### src/rtl/bmu_result_collector.sv
// Captures BMU results one cycle after issue, tags them and queues them for writeback.
// Issue credit counts the in-flight capture so a push never meets a full FIFO.
module bmu_result_collector #(
  parameter int unsigned DEPTH = 4,
  parameter int unsigned TAG_W = 4
) (
  input  logic             clk,
  input  logic             rst,
  input  logic             issueValid,
  input  logic [TAG_W-1:0] issueTag,
  input  logic [31:0]      bmuResult,
  input  logic             bmuError,
  output logic             issueStall,
  output logic             outValid,
  input  logic             outReady,
  output logic [31:0]      outResult,
  output logic [TAG_W-1:0] outTag,
  output logic             outError,
  output logic [15:0]      errCount,
  output logic             dropSticky,
  input  logic             clrStats
);

  localparam int unsigned AW = $clog2(DEPTH);
  localparam logic [AW+1:0] OCC_FULL = (AW+2)'(DEPTH);

  typedef struct packed {
    logic [TAG_W-1:0] tag;
    logic [31:0]      res;
    logic             err;
  } entry_t;

  entry_t           mem_q [DEPTH];
  entry_t           head;
  logic [AW-1:0]    wr_ptr_q, wr_ptr_d;
  logic [AW-1:0]    rd_ptr_q, rd_ptr_d;
  logic [AW:0]      count_q, count_d;
  logic             pend_valid_q, pend_valid_d;
  logic [TAG_W-1:0] pend_tag_q, pend_tag_d;
  logic [15:0]      err_cnt_q, err_cnt_d;
  logic             drop_q, drop_d;
  logic [AW+1:0]    occupancy;
  logic             stall, push, pop, drop, err_push;

  assign occupancy = {1'b0, count_q} + {{(AW+1){1'b0}}, pend_valid_q};
  assign stall     = (occupancy >= OCC_FULL);
  assign push      = pend_valid_q;
  assign pop       = (count_q != '0) & outReady;
  assign drop      = issueValid & stall;
  assign err_push  = push & bmuError;

  always_comb begin
    pend_valid_d = issueValid & ~stall;
    pend_tag_d   = pend_tag_q;
    wr_ptr_d     = wr_ptr_q;
    rd_ptr_d     = rd_ptr_q;
    count_d      = count_q;
    err_cnt_d    = err_cnt_q;
    drop_d       = drop_q | drop;

    if (issueValid && !stall) pend_tag_d = issueTag;
    if (push) wr_ptr_d = wr_ptr_q + AW'(1);
    if (pop)  rd_ptr_d = rd_ptr_q + AW'(1);

    unique case ({push, pop})
      2'b10:   count_d = count_q + (AW+1)'(1);
      2'b01:   count_d = count_q - (AW+1)'(1);
      default: count_d = count_q;
    endcase

    // A clear coinciding with an error push or a drop keeps that event.
    if (clrStats) begin
      err_cnt_d = {15'b0, err_push};
      drop_d    = drop;
    end else if (err_push && err_cnt_q != '1) begin
      err_cnt_d = err_cnt_q + 16'd1;
    end
  end

  always_ff @(posedge clk or posedge rst) begin
    if (rst) begin
      pend_valid_q <= 1'b0;
      pend_tag_q   <= '0;
      wr_ptr_q     <= '0;
      rd_ptr_q     <= '0;
      count_q      <= '0;
      err_cnt_q    <= '0;
      drop_q       <= 1'b0;
    end else begin
      pend_valid_q <= pend_valid_d;
      pend_tag_q   <= pend_tag_d;
      wr_ptr_q     <= wr_ptr_d;
      rd_ptr_q     <= rd_ptr_d;
      count_q      <= count_d;
      err_cnt_q    <= err_cnt_d;
      drop_q       <= drop_d;
    end
  end

  always_ff @(posedge clk) begin
    if (push) mem_q[wr_ptr_q] <= {pend_tag_q, bmuResult, bmuError};
  end

  // Head fields are forced to zero when empty so reset values hold without clearing storage.
  assign head       = mem_q[rd_ptr_q];
  assign outValid   = (count_q != '0);
  assign outResult  = outValid ? head.res : '0;
  assign outTag     = outValid ? head.tag : '0;
  assign outError   = outValid ? head.err : 1'b0;
  assign issueStall = stall;
  assign errCount   = err_cnt_q;
  assign dropSticky = drop_q;

endmodule

### config.mk
export PLATFORM = ihp-sg13g2
export DESIGN_NAME = bmu_result_collector
export DESIGN_NICKNAME = d
export VERILOG_FILES = /design/src/rtl/bmu_result_collector.sv
export SDC_FILE = /design/constraint.sdc
export NUM_CORES = 1
export LEC_CHECK = 0
export BUFFER_PORTS_ARGS = -buffer_cell sg13g2_buf_2
export CAP_MARGIN = 10
export CELL_PAD_IN_SITES_DETAIL_PLACEMENT = 0
export CELL_PAD_IN_SITES_GLOBAL_PLACEMENT = 1
export CORE_ASPECT_RATIO = 1.25
export CORE_MARGIN = 24
export CORE_UTILIZATION = 45
export CTS_CLUSTER_DIAMETER = 60
export DETAILED_ROUTE_END_ITERATION = 8
export PLACE_DENSITY = 0.75
export SYNTH_ARGS = -nofsm -noshare
export SYNTH_HDL_FRONTEND = slang
export SYNTH_SLANG_ARGS = --single-unit
### constraint.sdc
create_clock -name clk -period 1 [get_ports clk]
set_input_delay 0.1 -clock clk [delete_from_list [all_inputs] [get_ports clk]]
set_output_delay 0.1 -clock clk [all_outputs]
set_load 0.1 [all_outputs]
==> flow_summary.yaml, run 1 <==
detailed_routing:
  drt-vias-per-instance: 5.53
  wire_per_inst_um: 29.0
  totalWireLength_mm: 28.9
  postRouteAntennaNets: 0
  remaining_drc_errors: 0
  detail_route.first_pass.iterations: 4
  drt_iter0_drc: 203
  num_vias: 5522
synth:
  avgSynthCellArea_sq_um: 26.5
  syn-cell-area_sq_um: 14700
  synth_largest_area_cell: "dfrbpq_1"
  yosysTopAreaCellShare_pct: 58.8
  synthDistinctLibCells: 34
  postSynthCellCount: 557
  synth_comb_area_leader: "multiplexers"
  synth.area.mux_share_pct: 28.7
  synth_compound_area_share_pct: 1.34
  post_synthesis_simple_gate_area_fraction_pct: 7.03
  ys_seq_elements: 177
  yosysMostFrequentCell: "dfrbpq_1"
  synth.cells.most_frequent: "dfrbpq_1, mux2_1, and2_1"
  synth_warnings: 1
  yosys-top-cells-area: "dfrbpq_1, mux2_1, mux4_1, and2_1, buf_2"
  dominantRegCellSynth: "dfrbpq_1"
  synthXorXnorAreaFrac_pct: 0.886
  synth_seq_area_share_pct: 58.8
timing:
  grt_setup_unrepaired: "yes"
  final.setup_skew_ps: 5.48
  fanout_violations: 1
  layout_setup_ws_ps: -345
  timing_worst_slew_pin_value_ps: 223
  setup_viol: 79
  final-max-slew-violation-count: 0
  clock.fmax_mhz: 743
  timing.slew.headroom_pct: 91.1
  final.min_clock_period_ps: 1350
  hold_ws_ps: 77.4
  post-route-period-util_pct: 135
  finalHoldViolCount: 0
clock_tree:
  cts.clk_slew.worst_paths_ps: 30
  clock_latency_ps: 370
  clock_path_buffers: 3
  numClockSinks: 177
  htree_levels: 5
  number_of_buffers_created_by_cts: 49
  root_buffer: "buf_8"
  cts_tree: "built"
floorplanning:
  die_x_um: 210
  initial_utilization_pct: 46.4
  die_area_sq_um: 52500
  row_count: 52
  y_dimension_of_the_die_um: 250
  floorplan.io_pins: 98
  tap_cells: 0
  core_region_area_sq_um: 31800
worst_setup_path:
  launch_point_of_the_critical_path: "rd_ptr_q[0]"
  critical_path.n_buffers_inverters: 3
  critPathSlowestCell: "dfrbpq_2"
  critical_path.top_delay_family: "buffers and inverters"
  element_type_at_the_critical_path_start: "flop"
  critical_path.max_stage_delay_ps: 220
  cell_breakdown_of_the_critical_path: "buf_8 > buf_8 > mux4_1 > and2_2 > buf_16"
  cp_common_cell: "buf_8"
  worstSetupPathType: "flop to output pin"
  critPathMaxFanout: 8
  worst_ep_arrival_time_ps: 1250
  r2r-start: "pend_valid_q"
  worstPathRequired_ps: 900
  timing.critical_path.to_type: "output pin"
run_status:
  failed_checks: "max-fanout violations, negative setup slack"
  run_status: "complete, but fails checks"
pwr:
  power_density_nw_per_um2: 1990
  power.total_mw: 45.0
  ir_worst_vdd_v: 0.0455
  power.static_leakage_nw: 835
global_routing:
  grt_pass1_wl_mm: 43.0
  grt_antenna_before_repair: 0
  grt_start_max_net_pins: 17
  grtUsageTotal_pct: 7.14
  grt_overflow: 0
  first_global_vias: 6059
placement:
  finalWeightedCongestion: 0.511
  postPlaceCellArea_sq_um: 18900
  post_placement_worst_setup_slack_ps: -115
  placement.io_buffers: 97
  place_hpwl_mm: 20.3
worst_hold_path:
  holdCritPathClass: "input pin to asynchronous set/reset pin"
finish:
  finish.net_count: 1027
  drive_above_1_share_pct: 31.8
  postLayoutCellArea_sq_um: 22700
  area.growth.synth_to_final_pct: 53.8
  diode_insertion_count_for_antenna_repair: 0
job:
  cap_violations: 0
logic make-up (layout without fill, tap and decap cells):
family | Yosys count | in the layout
AO/OA/AOI/OAI | 20 | 20
flip-flops | 177 | 177
multiplexers | 192 | 192
buffers and inverters | 50 | 344
AND/OR/NAND/NOR | 108 | 108
XOR/XNOR | 9 | 9
other | 1 | 148
sequential cells by signal, indices dropped and copies added, names as in the netlist:
signal / cells
rd_ptr_q: 2
pend_valid_q: 1
wr_ptr_q: 2
mem_q: 148
errCount: 16
count_q: 3
dropSticky: 1
pend_tag_q: 4
final timing paths:
path	end	slack [ps]	cells after the start
worst max-delay path	outResult[29]	-350	5
worst min-delay path	pend_valid_q	80	2
worst max register to register	errCount[12]	-70	6
worst min register to register	errCount[15]	310	2
max in group asynchronous	wr_ptr_q[1]	630	3
min in group clk	mem_q[2][0]	90	3
cell type report:
class	count	area, sq um
Fill cell	1269	9120
Clock buffer	49	1500
Tie cell	148	1070
Clock inverter	15	81.6
Inverter	10	67.1
Multi-Input combinational cell	329	5770
Sequential cell	177	8710
Timing Repair Buffer	270	5470
layout by cell type, fill, tap and decap left out, drive strengths merged, types with 4 or more instances in the layout:
cell type	count
a21oi	8
xor2	4
inv	25
nand4	4
nor2b	11
and4	6
nand3	8
xnor2	5
dfrbpq	177
buf	280
mux2	155
nor3	10
tiehi	148
mux4	37
nand2	10
dlygate4sd3	39
and2	42
o21ai	8
nor2	9
per-stage QoR:
step / util [%] / setup TNS, ps / instances
after floorplan: - / -2080 / 704
after global placement: 59.5 / -2790 / 847
after detailed placement: 59.5 / -6680 / 847
after CTS: 68.0 / -13110 / 971
after global routing: 71.3 / -19380 / 998
final: 71.3 / -12200 / 998
layer usage:
metal | vias up | part of all wire, % | wire length [um] | track usage [%]
Metal1 | 2922 | - | - | -
Metal2 | 2551 | 58 | 16700 | 18.8
Metal3 | 49 | 41 | 11900 | 10.7
Metal4 | 0 | 1.2 | 352 | 0.0168
Metal5 | - | 0 | 0 | 0
power by group:
part	total (mW)	switching (mW)	internal [mW]
logic	22.6	9.83	12.8
clock network	7.10	2.31	4.79
registers	15.4	1.22	14.1
repair_timing:
| action | CTS | global route |
|---|---|---|
| hold buffers | 39 | 0 |
| resized for setup | 50 | 93 |
| setup buffers | 21 | 31 |
| pin swaps | 19 | 29 |
| gates cloned | 0 | 0 |
| hold endpoints to repair | 141 | 0 |
| endpoints found under the setup margin | 156 | 144 |
No activity file was read; power rests on OpenSTA's default activity.
==> run 2: changes to the inputs <==
Settings changed: CELL_PAD_IN_SITES_DETAIL_PLACEMENT 0 to 1, CELL_PAD_IN_SITES_GLOBAL_PLACEMENT 1 to 2, CORE_UTILIZATION 45 to 39, PLACE_DENSITY 0.75 to 0.74, RECOVER_POWER set to 50, SLEW_MARGIN set to 10.
==> run 2 against run 1 <==
  * The run still ends with max-fanout violations, negative setup slack unresolved
  * Clock skew rose by 5.5 ps
  * Final area down 1.9%
  * Non-clock buffer count fell by 6
  * Die area is 12% higher
  * Register-to-register slack worse by 80 ps
  * Utilization down 11 points
  * Sequential power is essentially flat
  * First-iteration DRC count grew 14%
  * Maximum frequency fell by 0.11%
  * Global-route usage decreased by 0.18 points
  * Cell count shrank 0.60%
  * Critical path type unchanged
  * Critical endpoint is now outResult[20]
  * Largest power group unchanged
==> flow_summary.yaml, run 2 (synthesis results as in run 1) <==
run_status:
  run_status: "complete, but fails checks"
  failed_checks: "max-fanout violations, negative setup slack"
detailed_routing:
  totalWireLength_mm: 30.4
  postRouteAntennaNets: 0
  num_vias: 5442
  remaining_drc_errors: 0
  detail_route.first_pass.iterations: 4
  drt_iter0_drc: 231
  drt-vias-per-instance: 5.49
  wire_per_inst_um: 30.6
global_routing:
  grt_start_max_net_pins: 17
  grtUsageTotal_pct: 6.96
  grt_antenna_before_repair: 0
  first_global_vias: 6381
  grt_pass1_wl_mm: 46.5
  grt_overflow: 0
finish:
  drive_above_1_share_pct: 30.5
  finish.net_count: 1021
  regMostFlops: "mem_q"
  postLayoutCellArea_sq_um: 22200
  flip_flop_count_of_the_largest_register_all_copies_and_words_added: 148
  nFillCells: 2014
  diode_insertion_count_for_antenna_repair: 0
  area.growth.synth_to_final_pct: 50.9
  layout_commonest_cell: "dfrbpq_1"
  mostFrequentLayoutCells: "dfrbpq_1, mux2_1, tiehi, buf_8, buf_2"
clock_tree:
  numClockSinks: 177
  cts.clk_slew.worst_paths_ps: 30
  htree_levels: 5
  cts_tree: "built"
  clock_latency_ps: 380
  number_of_buffers_created_by_cts: 49
  root_buffer: "buf_8"
  clock_path_buffers: 3
timing:
  setup_viol: 134
  fanout_violations: 1
  timing.slew.headroom_pct: 90.8
  finalHoldViolCount: 0
  clock.fmax_mhz: 743
  final.min_clock_period_ps: 1350
  final-max-slew-violation-count: 0
  hold_ws_ps: 74.9
  final.setup_skew_ps: 11.0
  layout_setup_ws_ps: -347
  timing_worst_slew_pin_value_ps: 232
  grt_setup_unrepaired: "yes"
  post-route-period-util_pct: 135
placement:
  post_placement_worst_setup_slack_ps: -70.0
  place_hpwl_mm: 22.0
  finalWeightedCongestion: 0.502
  placement.io_buffers: 97
  postPlaceCellArea_sq_um: 19000
pwr:
  power_density_nw_per_um2: 2010
  power.static_leakage_nw: 1070
  ir_worst_vdd_v: 0.0231
worst_setup_path:
  cell_breakdown_of_the_critical_path: "buf_8 > buf_16 > mux4_1 > and2_2 > buf_16"
  critical_path.n_buffers_inverters: 3
  setup.reg_to_reg.worst_slack_ps: -150
  critical_path.max_stage_delay_ps: 230
  cp_common_cell: "buf_16"
  critPathMaxFanout: 6
  timing.critical_path.to_type: "output pin"
  worstPathRequired_ps: 900
  worstSetupPathType: "flop to output pin"
  worst_ep_arrival_time_ps: 1250
  critical_path.top_delay_family: "buffers and inverters"
  element_type_at_the_critical_path_start: "flop"
  critPathSlowestCell: "dfrbpq_2"
floorplanning:
  y_dimension_of_the_die_um: 265
  row_count: 56
  die_x_um: 222
  tap_cells: 0
  die_area_sq_um: 58900
  initial_utilization_pct: 40.1
  floorplan.io_pins: 98
  core_region_area_sq_um: 36800
worst_hold_path:
  holdCritPathClass: "input pin to asynchronous set/reset pin"
job:
  cap_violations: 0
[run 2: cell types whose count changed in the layout (fill, tap and decap cells not counted), moves of 3 or more]
cell	previous run	this run
buf_16	75	66
dfrbpq_1	155	158
dfrbpq_2	22	19
nand2_1	5	8
nand2_2	5	2
buf_2	67	72
[run 2: worst paths after layout]
path                         startpoint  depth (start not counted)             to
setup / recovery            rd_ptr_q[0]                          5  outResult[20]
max in group asynchronous           rst                          3     count_q[0]
setup reg to reg             count_q[1]                          8  pend_tag_q[0]
min in group clk               bmuError                          3    mem_q[2][0]
hold reg to reg            errCount[15]                          2   errCount[15]
hold / removal                      rst                          2  pend_tag_q[3]
[run 2: routing by layer]
metal   vias up  wire [um]  global-route usage [%]
Metal5        -          0                       0
Metal4        0        331                  0.0823
Metal3       27      12600                    10.7
Metal2     2494      17400                    17.8
Metal1     2921          -                       -
[run 2: cell type report]
cell class                      count  area, sq um  share of cell area (%)
Clock buffer                       49         1500                    6.76
Clock inverter                     15         81.6                   0.367
Inverter                           10         59.9                   0.269
Multi-Input combinational cell    329         5740                    25.8
Sequential cell                   177         8710                    39.1
Tie cell                          148         1070                    4.83
Timing Repair Buffer              264         5070                    22.8
[run 2: timing repair]
item,4_1_cts,5_1_grt
setup buffers,21,17
gates resized for setup,71,56
hold buffers,39,0
pin swaps,10,31
endpoints found under the hold margin,137,0
setup endpoints to repair,183,100
[run 2: power breakdown]
group          total [mW]  internal, mW  switching (mW)
clock network        7.09          4.79            2.30
registers            15.4          14.1            1.23
logic                22.2          12.4            9.78
[run 2: per-stage QoR]
| step | std cells | power (mW) | util (%) | setup TNS (ps) |
|---|---|---|---|---|
| 2_1_floorplan | 704 | 27.1 | - | -2080 |
| 3_3_place_gp | 860 | 36.0 | 51.6 | -1630 |
| 3_5_place_dp | 860 | 36.4 | 51.6 | -4470 |
| 4_1_cts | 984 | 44.7 | 59.5 | -13660 |
| 5_1_grt | 992 | 46.3 | 60.5 | -27180 |
| 6_report | 992 | 44.6 | 60.5 | -15740 |
[run 2: worst reg2reg max path, stage delays in order (launching register included)]
cell,delay (ps)
dfrbpq_2,180
buf_2,80
buf_8,70
and2_1,70
buf_1,70
a21o_2,150
buf_1,70
or2_2,170
mux2_1,150
==> run 3: changes to the inputs <==
Settings changed: ABC_AREA set to 1, CORE_UTILIZATION 39 to 35, PLACE_DENSITY 0.74 to 0.75.
==> run 3 against run 2 <==
  * The run still ends with max-fanout violations, negative setup slack unresolved
  * Setup slack lost 160 ps
  * Count of clock-buffer cells in the layout is the same
  * Worst hold slack worse by 27 ps
  * Final area up 12%
  * Highest routed layer unchanged
  * Critical endpoint is now errCount[8]
  * Clock power increased by 0.7%
==> flow_summary.yaml, run 3 <==
placement:
  placement.io_buffers: 97
  postPlaceCellArea_sq_um: 20300
  finalWeightedCongestion: 0.500
  post_placement_worst_setup_slack_ps: -509
  placedCellCount: 1325
  place_hpwl_mm: 25.4
floorplanning:
  floorplan.io_pins: 98
  core_region_area_sq_um: 43200
  row_count: 61
  tap_cells: 0
  die_area_sq_um: 66500
  die_x_um: 236
  y_dimension_of_the_die_um: 282
  initial_utilization_pct: 35.6
worst_hold_path:
  min_delay_worst_endpoint: "rd_ptr_q[0]"
  holdCritPathClass: "input pin to flop"
  hold-path-cell-count: 4
  hold_path.startpoint: "outReady"
global_routing:
  grt_pass1_wl_mm: 54.8
  grt_antenna_before_repair: 0
  grtUsageTotal_pct: 6.97
  first_global_vias: 8288
  grt_start_max_net_pins: 17
  grt_overflow: 0
finish:
  mostFrequentLayoutCells: "o21ai_1, dfrbpq_1, nand2_1, tiehi, inv_1"
  finish.net_count: 1492
  area.growth.synth_to_final_pct: 61.6
  diode_insertion_count_for_antenna_repair: 0
  nFillCells: 2686
  layout_commonest_cell: "o21ai_1"
  multi_input_area_sq_um: 6100
  seq_area_sq_um: 8690
  regMostFlops: "mem_q"
  drive_above_1_share_pct: 26.9
  postLayoutCellArea_sq_um: 24900
  flip_flop_count_of_the_largest_register_all_copies_and_words_added: 148
  fin_cells: 1463
timing:
  post-route-period-util_pct: 151
  timing_worst_slew_pin_value_ps: 249
  final-max-slew-violation-count: 0
  final.min_clock_period_ps: 1510
  fanout_violations: 1
  clock.fmax_mhz: 663
  timing.slew.headroom_pct: 90.1
  setup_viol: 151
  grt_setup_unrepaired: "yes"
  finalHoldViolCount: 0
  layout_setup_ws_ps: -508
  setup_tns_ps: -23330
  final.setup_skew_ps: 9.33
detailed_routing:
  drt_iter0_drc: 315
  remaining_drc_errors: 0
  wire_per_inst_um: 23.8
  postRouteAntennaNets: 0
  num_vias: 7573
  totalWireLength_mm: 34.7
  routedLengthmetal2_mm: 20.7
  drt-vias-per-instance: 5.18
  metal4RoutedLength_um: 104
  wl_metal3_mm: 13.9
  detail_route.first_pass.iterations: 4
  routed.top_layer: "Metal4"
synth:
  synth_largest_area_cell: "dfrbpq_1"
  ys_seq_elements: 177
  synth_seq_area_share_pct: 56.4
  avgSynthCellArea_sq_um: 15.4
  synth.cells.most_frequent: "o21ai_1, dfrbpq_1, nand2_1"
  yosysMostFrequentCell: "o21ai_1"
  synthDistinctLibCells: 20
  dominantRegCellSynth: "dfrbpq_1"
  postSynthCellCount: 997
  synth_warnings: 1
  yosysTopAreaCellShare_pct: 56.4
  syn-cell-area_sq_um: 15400
  yosys-top-cells-area: "dfrbpq_1, o21ai_1, nand2_1, a21oi_1, nand2b_1"
clock_tree:
  clock_latency_ps: 380
  number_of_buffers_created_by_cts: 49
  cts.clk_slew.worst_paths_ps: 30
  cts_tree: "built"
  htree_levels: 5
  root_buffer: "buf_8"
  numClockSinks: 177
  clock_path_buffers: 3
job:
  cap_violations: 0
worst_setup_path:
  r2r-start: "errCount[1]"
  critPathMaxFanout: 5
  worst_ep_arrival_time_ps: 1760
  reg2regPathDepth: 13
  setup.reg_to_reg.worst_slack_ps: -510
  worstSetupPathType: "flop to flop"
  launch_point_of_the_critical_path: "errCount[1]"
  worstReg2RegEnd: "errCount[8]"
  element_type_at_the_critical_path_start: "flop"
  timing.critical_path.to_type: "flop"
  worstPathRequired_ps: 1260
pwr:
  sw_frac_of_total_pct: 33.3
  p_switching_mw: 15.3
  seq_power_share_pct: 32.6
  power.static_leakage_nw: 1270
  comb_power_share_pct: 51.9
  power.internal_mw: 30.8
  ir_worst_vdd_v: 0.0246
  power.total_mw: 46.1
  power.share.clock_pct: 15.5
  power_density_nw_per_um2: 1850
run_status:
  failed_checks: "max-fanout violations, negative setup slack"
  run_status: "complete, but fails checks"
## run 3: worst max path at each step
stage | end | slack, ps | cells past startpoint
after floorplan | errCount[14] | -800 | 12
after global placement | errCount[14] | -430 | 11
after detailed placement | errCount[14] | -510 | 11
after CTS | errCount[8] | -510 | 12
final | errCount[8] | -510 | 13
after global routing | errCount[11] | -710 | 12
## run 3: stage by stage
stage / utilization (%) / hold WS [ps]
global route: 57.6 / 52.0
CTS: 55.3 / 16.3
finish: 57.6 / 48.3
floorplan: - / 193
global placement: 47.0 / 264
detailed placement: 47.0 / 267
## run 3: final cells by class
cell class,count,share of cell area [%]
sequential,177,35.0
timing repair buffer,326,27.5
multi-input combinational,650,24.6
clock buffer,49,6.05
tie,148,4.32
inverter,98,2.26
clock inverter,15,0.328
## run 3: worst max-delay path: stages (launching register included)
cell,delay [ps]
dfrbpq_2,190
nand2_2,60
nor3_2,110
nand4_1,160
nor3_2,110
nand4_1,110
buf_2,110
nor3_2,80
nand3_1,100
nand2_2,80
nand2_2,80
buf_4,120
nand2_2,40
nand2_2,40
## run 3: logic make-up (layout without fill, tap and decap cells)
group	Yosys count	count (layout)	synth area share, %
other	1	148	0.0472
and+or+nand+nor	373	373	20.1
buffers and inverters	169	488	6.93
DFF	177	177	56.4
xor gates and xnor gates	6	6	0.566
AOI/OAI and AO/OA	271	271	16.0
## run 3: layer usage
metal,track usage (%),up-vias
Metal1,-,4175
Metal2,17.9,3380
Metal3,10.6,18
Metal4,0,0
Metal5,0,-
## run 3: power groups by stage
stage               Sequential, mW  Combinational [mW]  Clock (mW)
floorplan                     14.9                11.8           0
global placement              15.0                20.6           0
detailed placement            15.0                20.8           0
CTS                           15.0                23.2        7.25
global route                  15.3                25.3        7.58
finish                        15.0                23.9        7.14
## run 3: timing repair
item,4_1_cts,5_1_grt
setup endpoints to repair,121,161
endpoints found under the hold margin,131,0
pin swaps,42,50
hold buffers,39,0
setup buffers,21,21
gates resized for setup,125,113
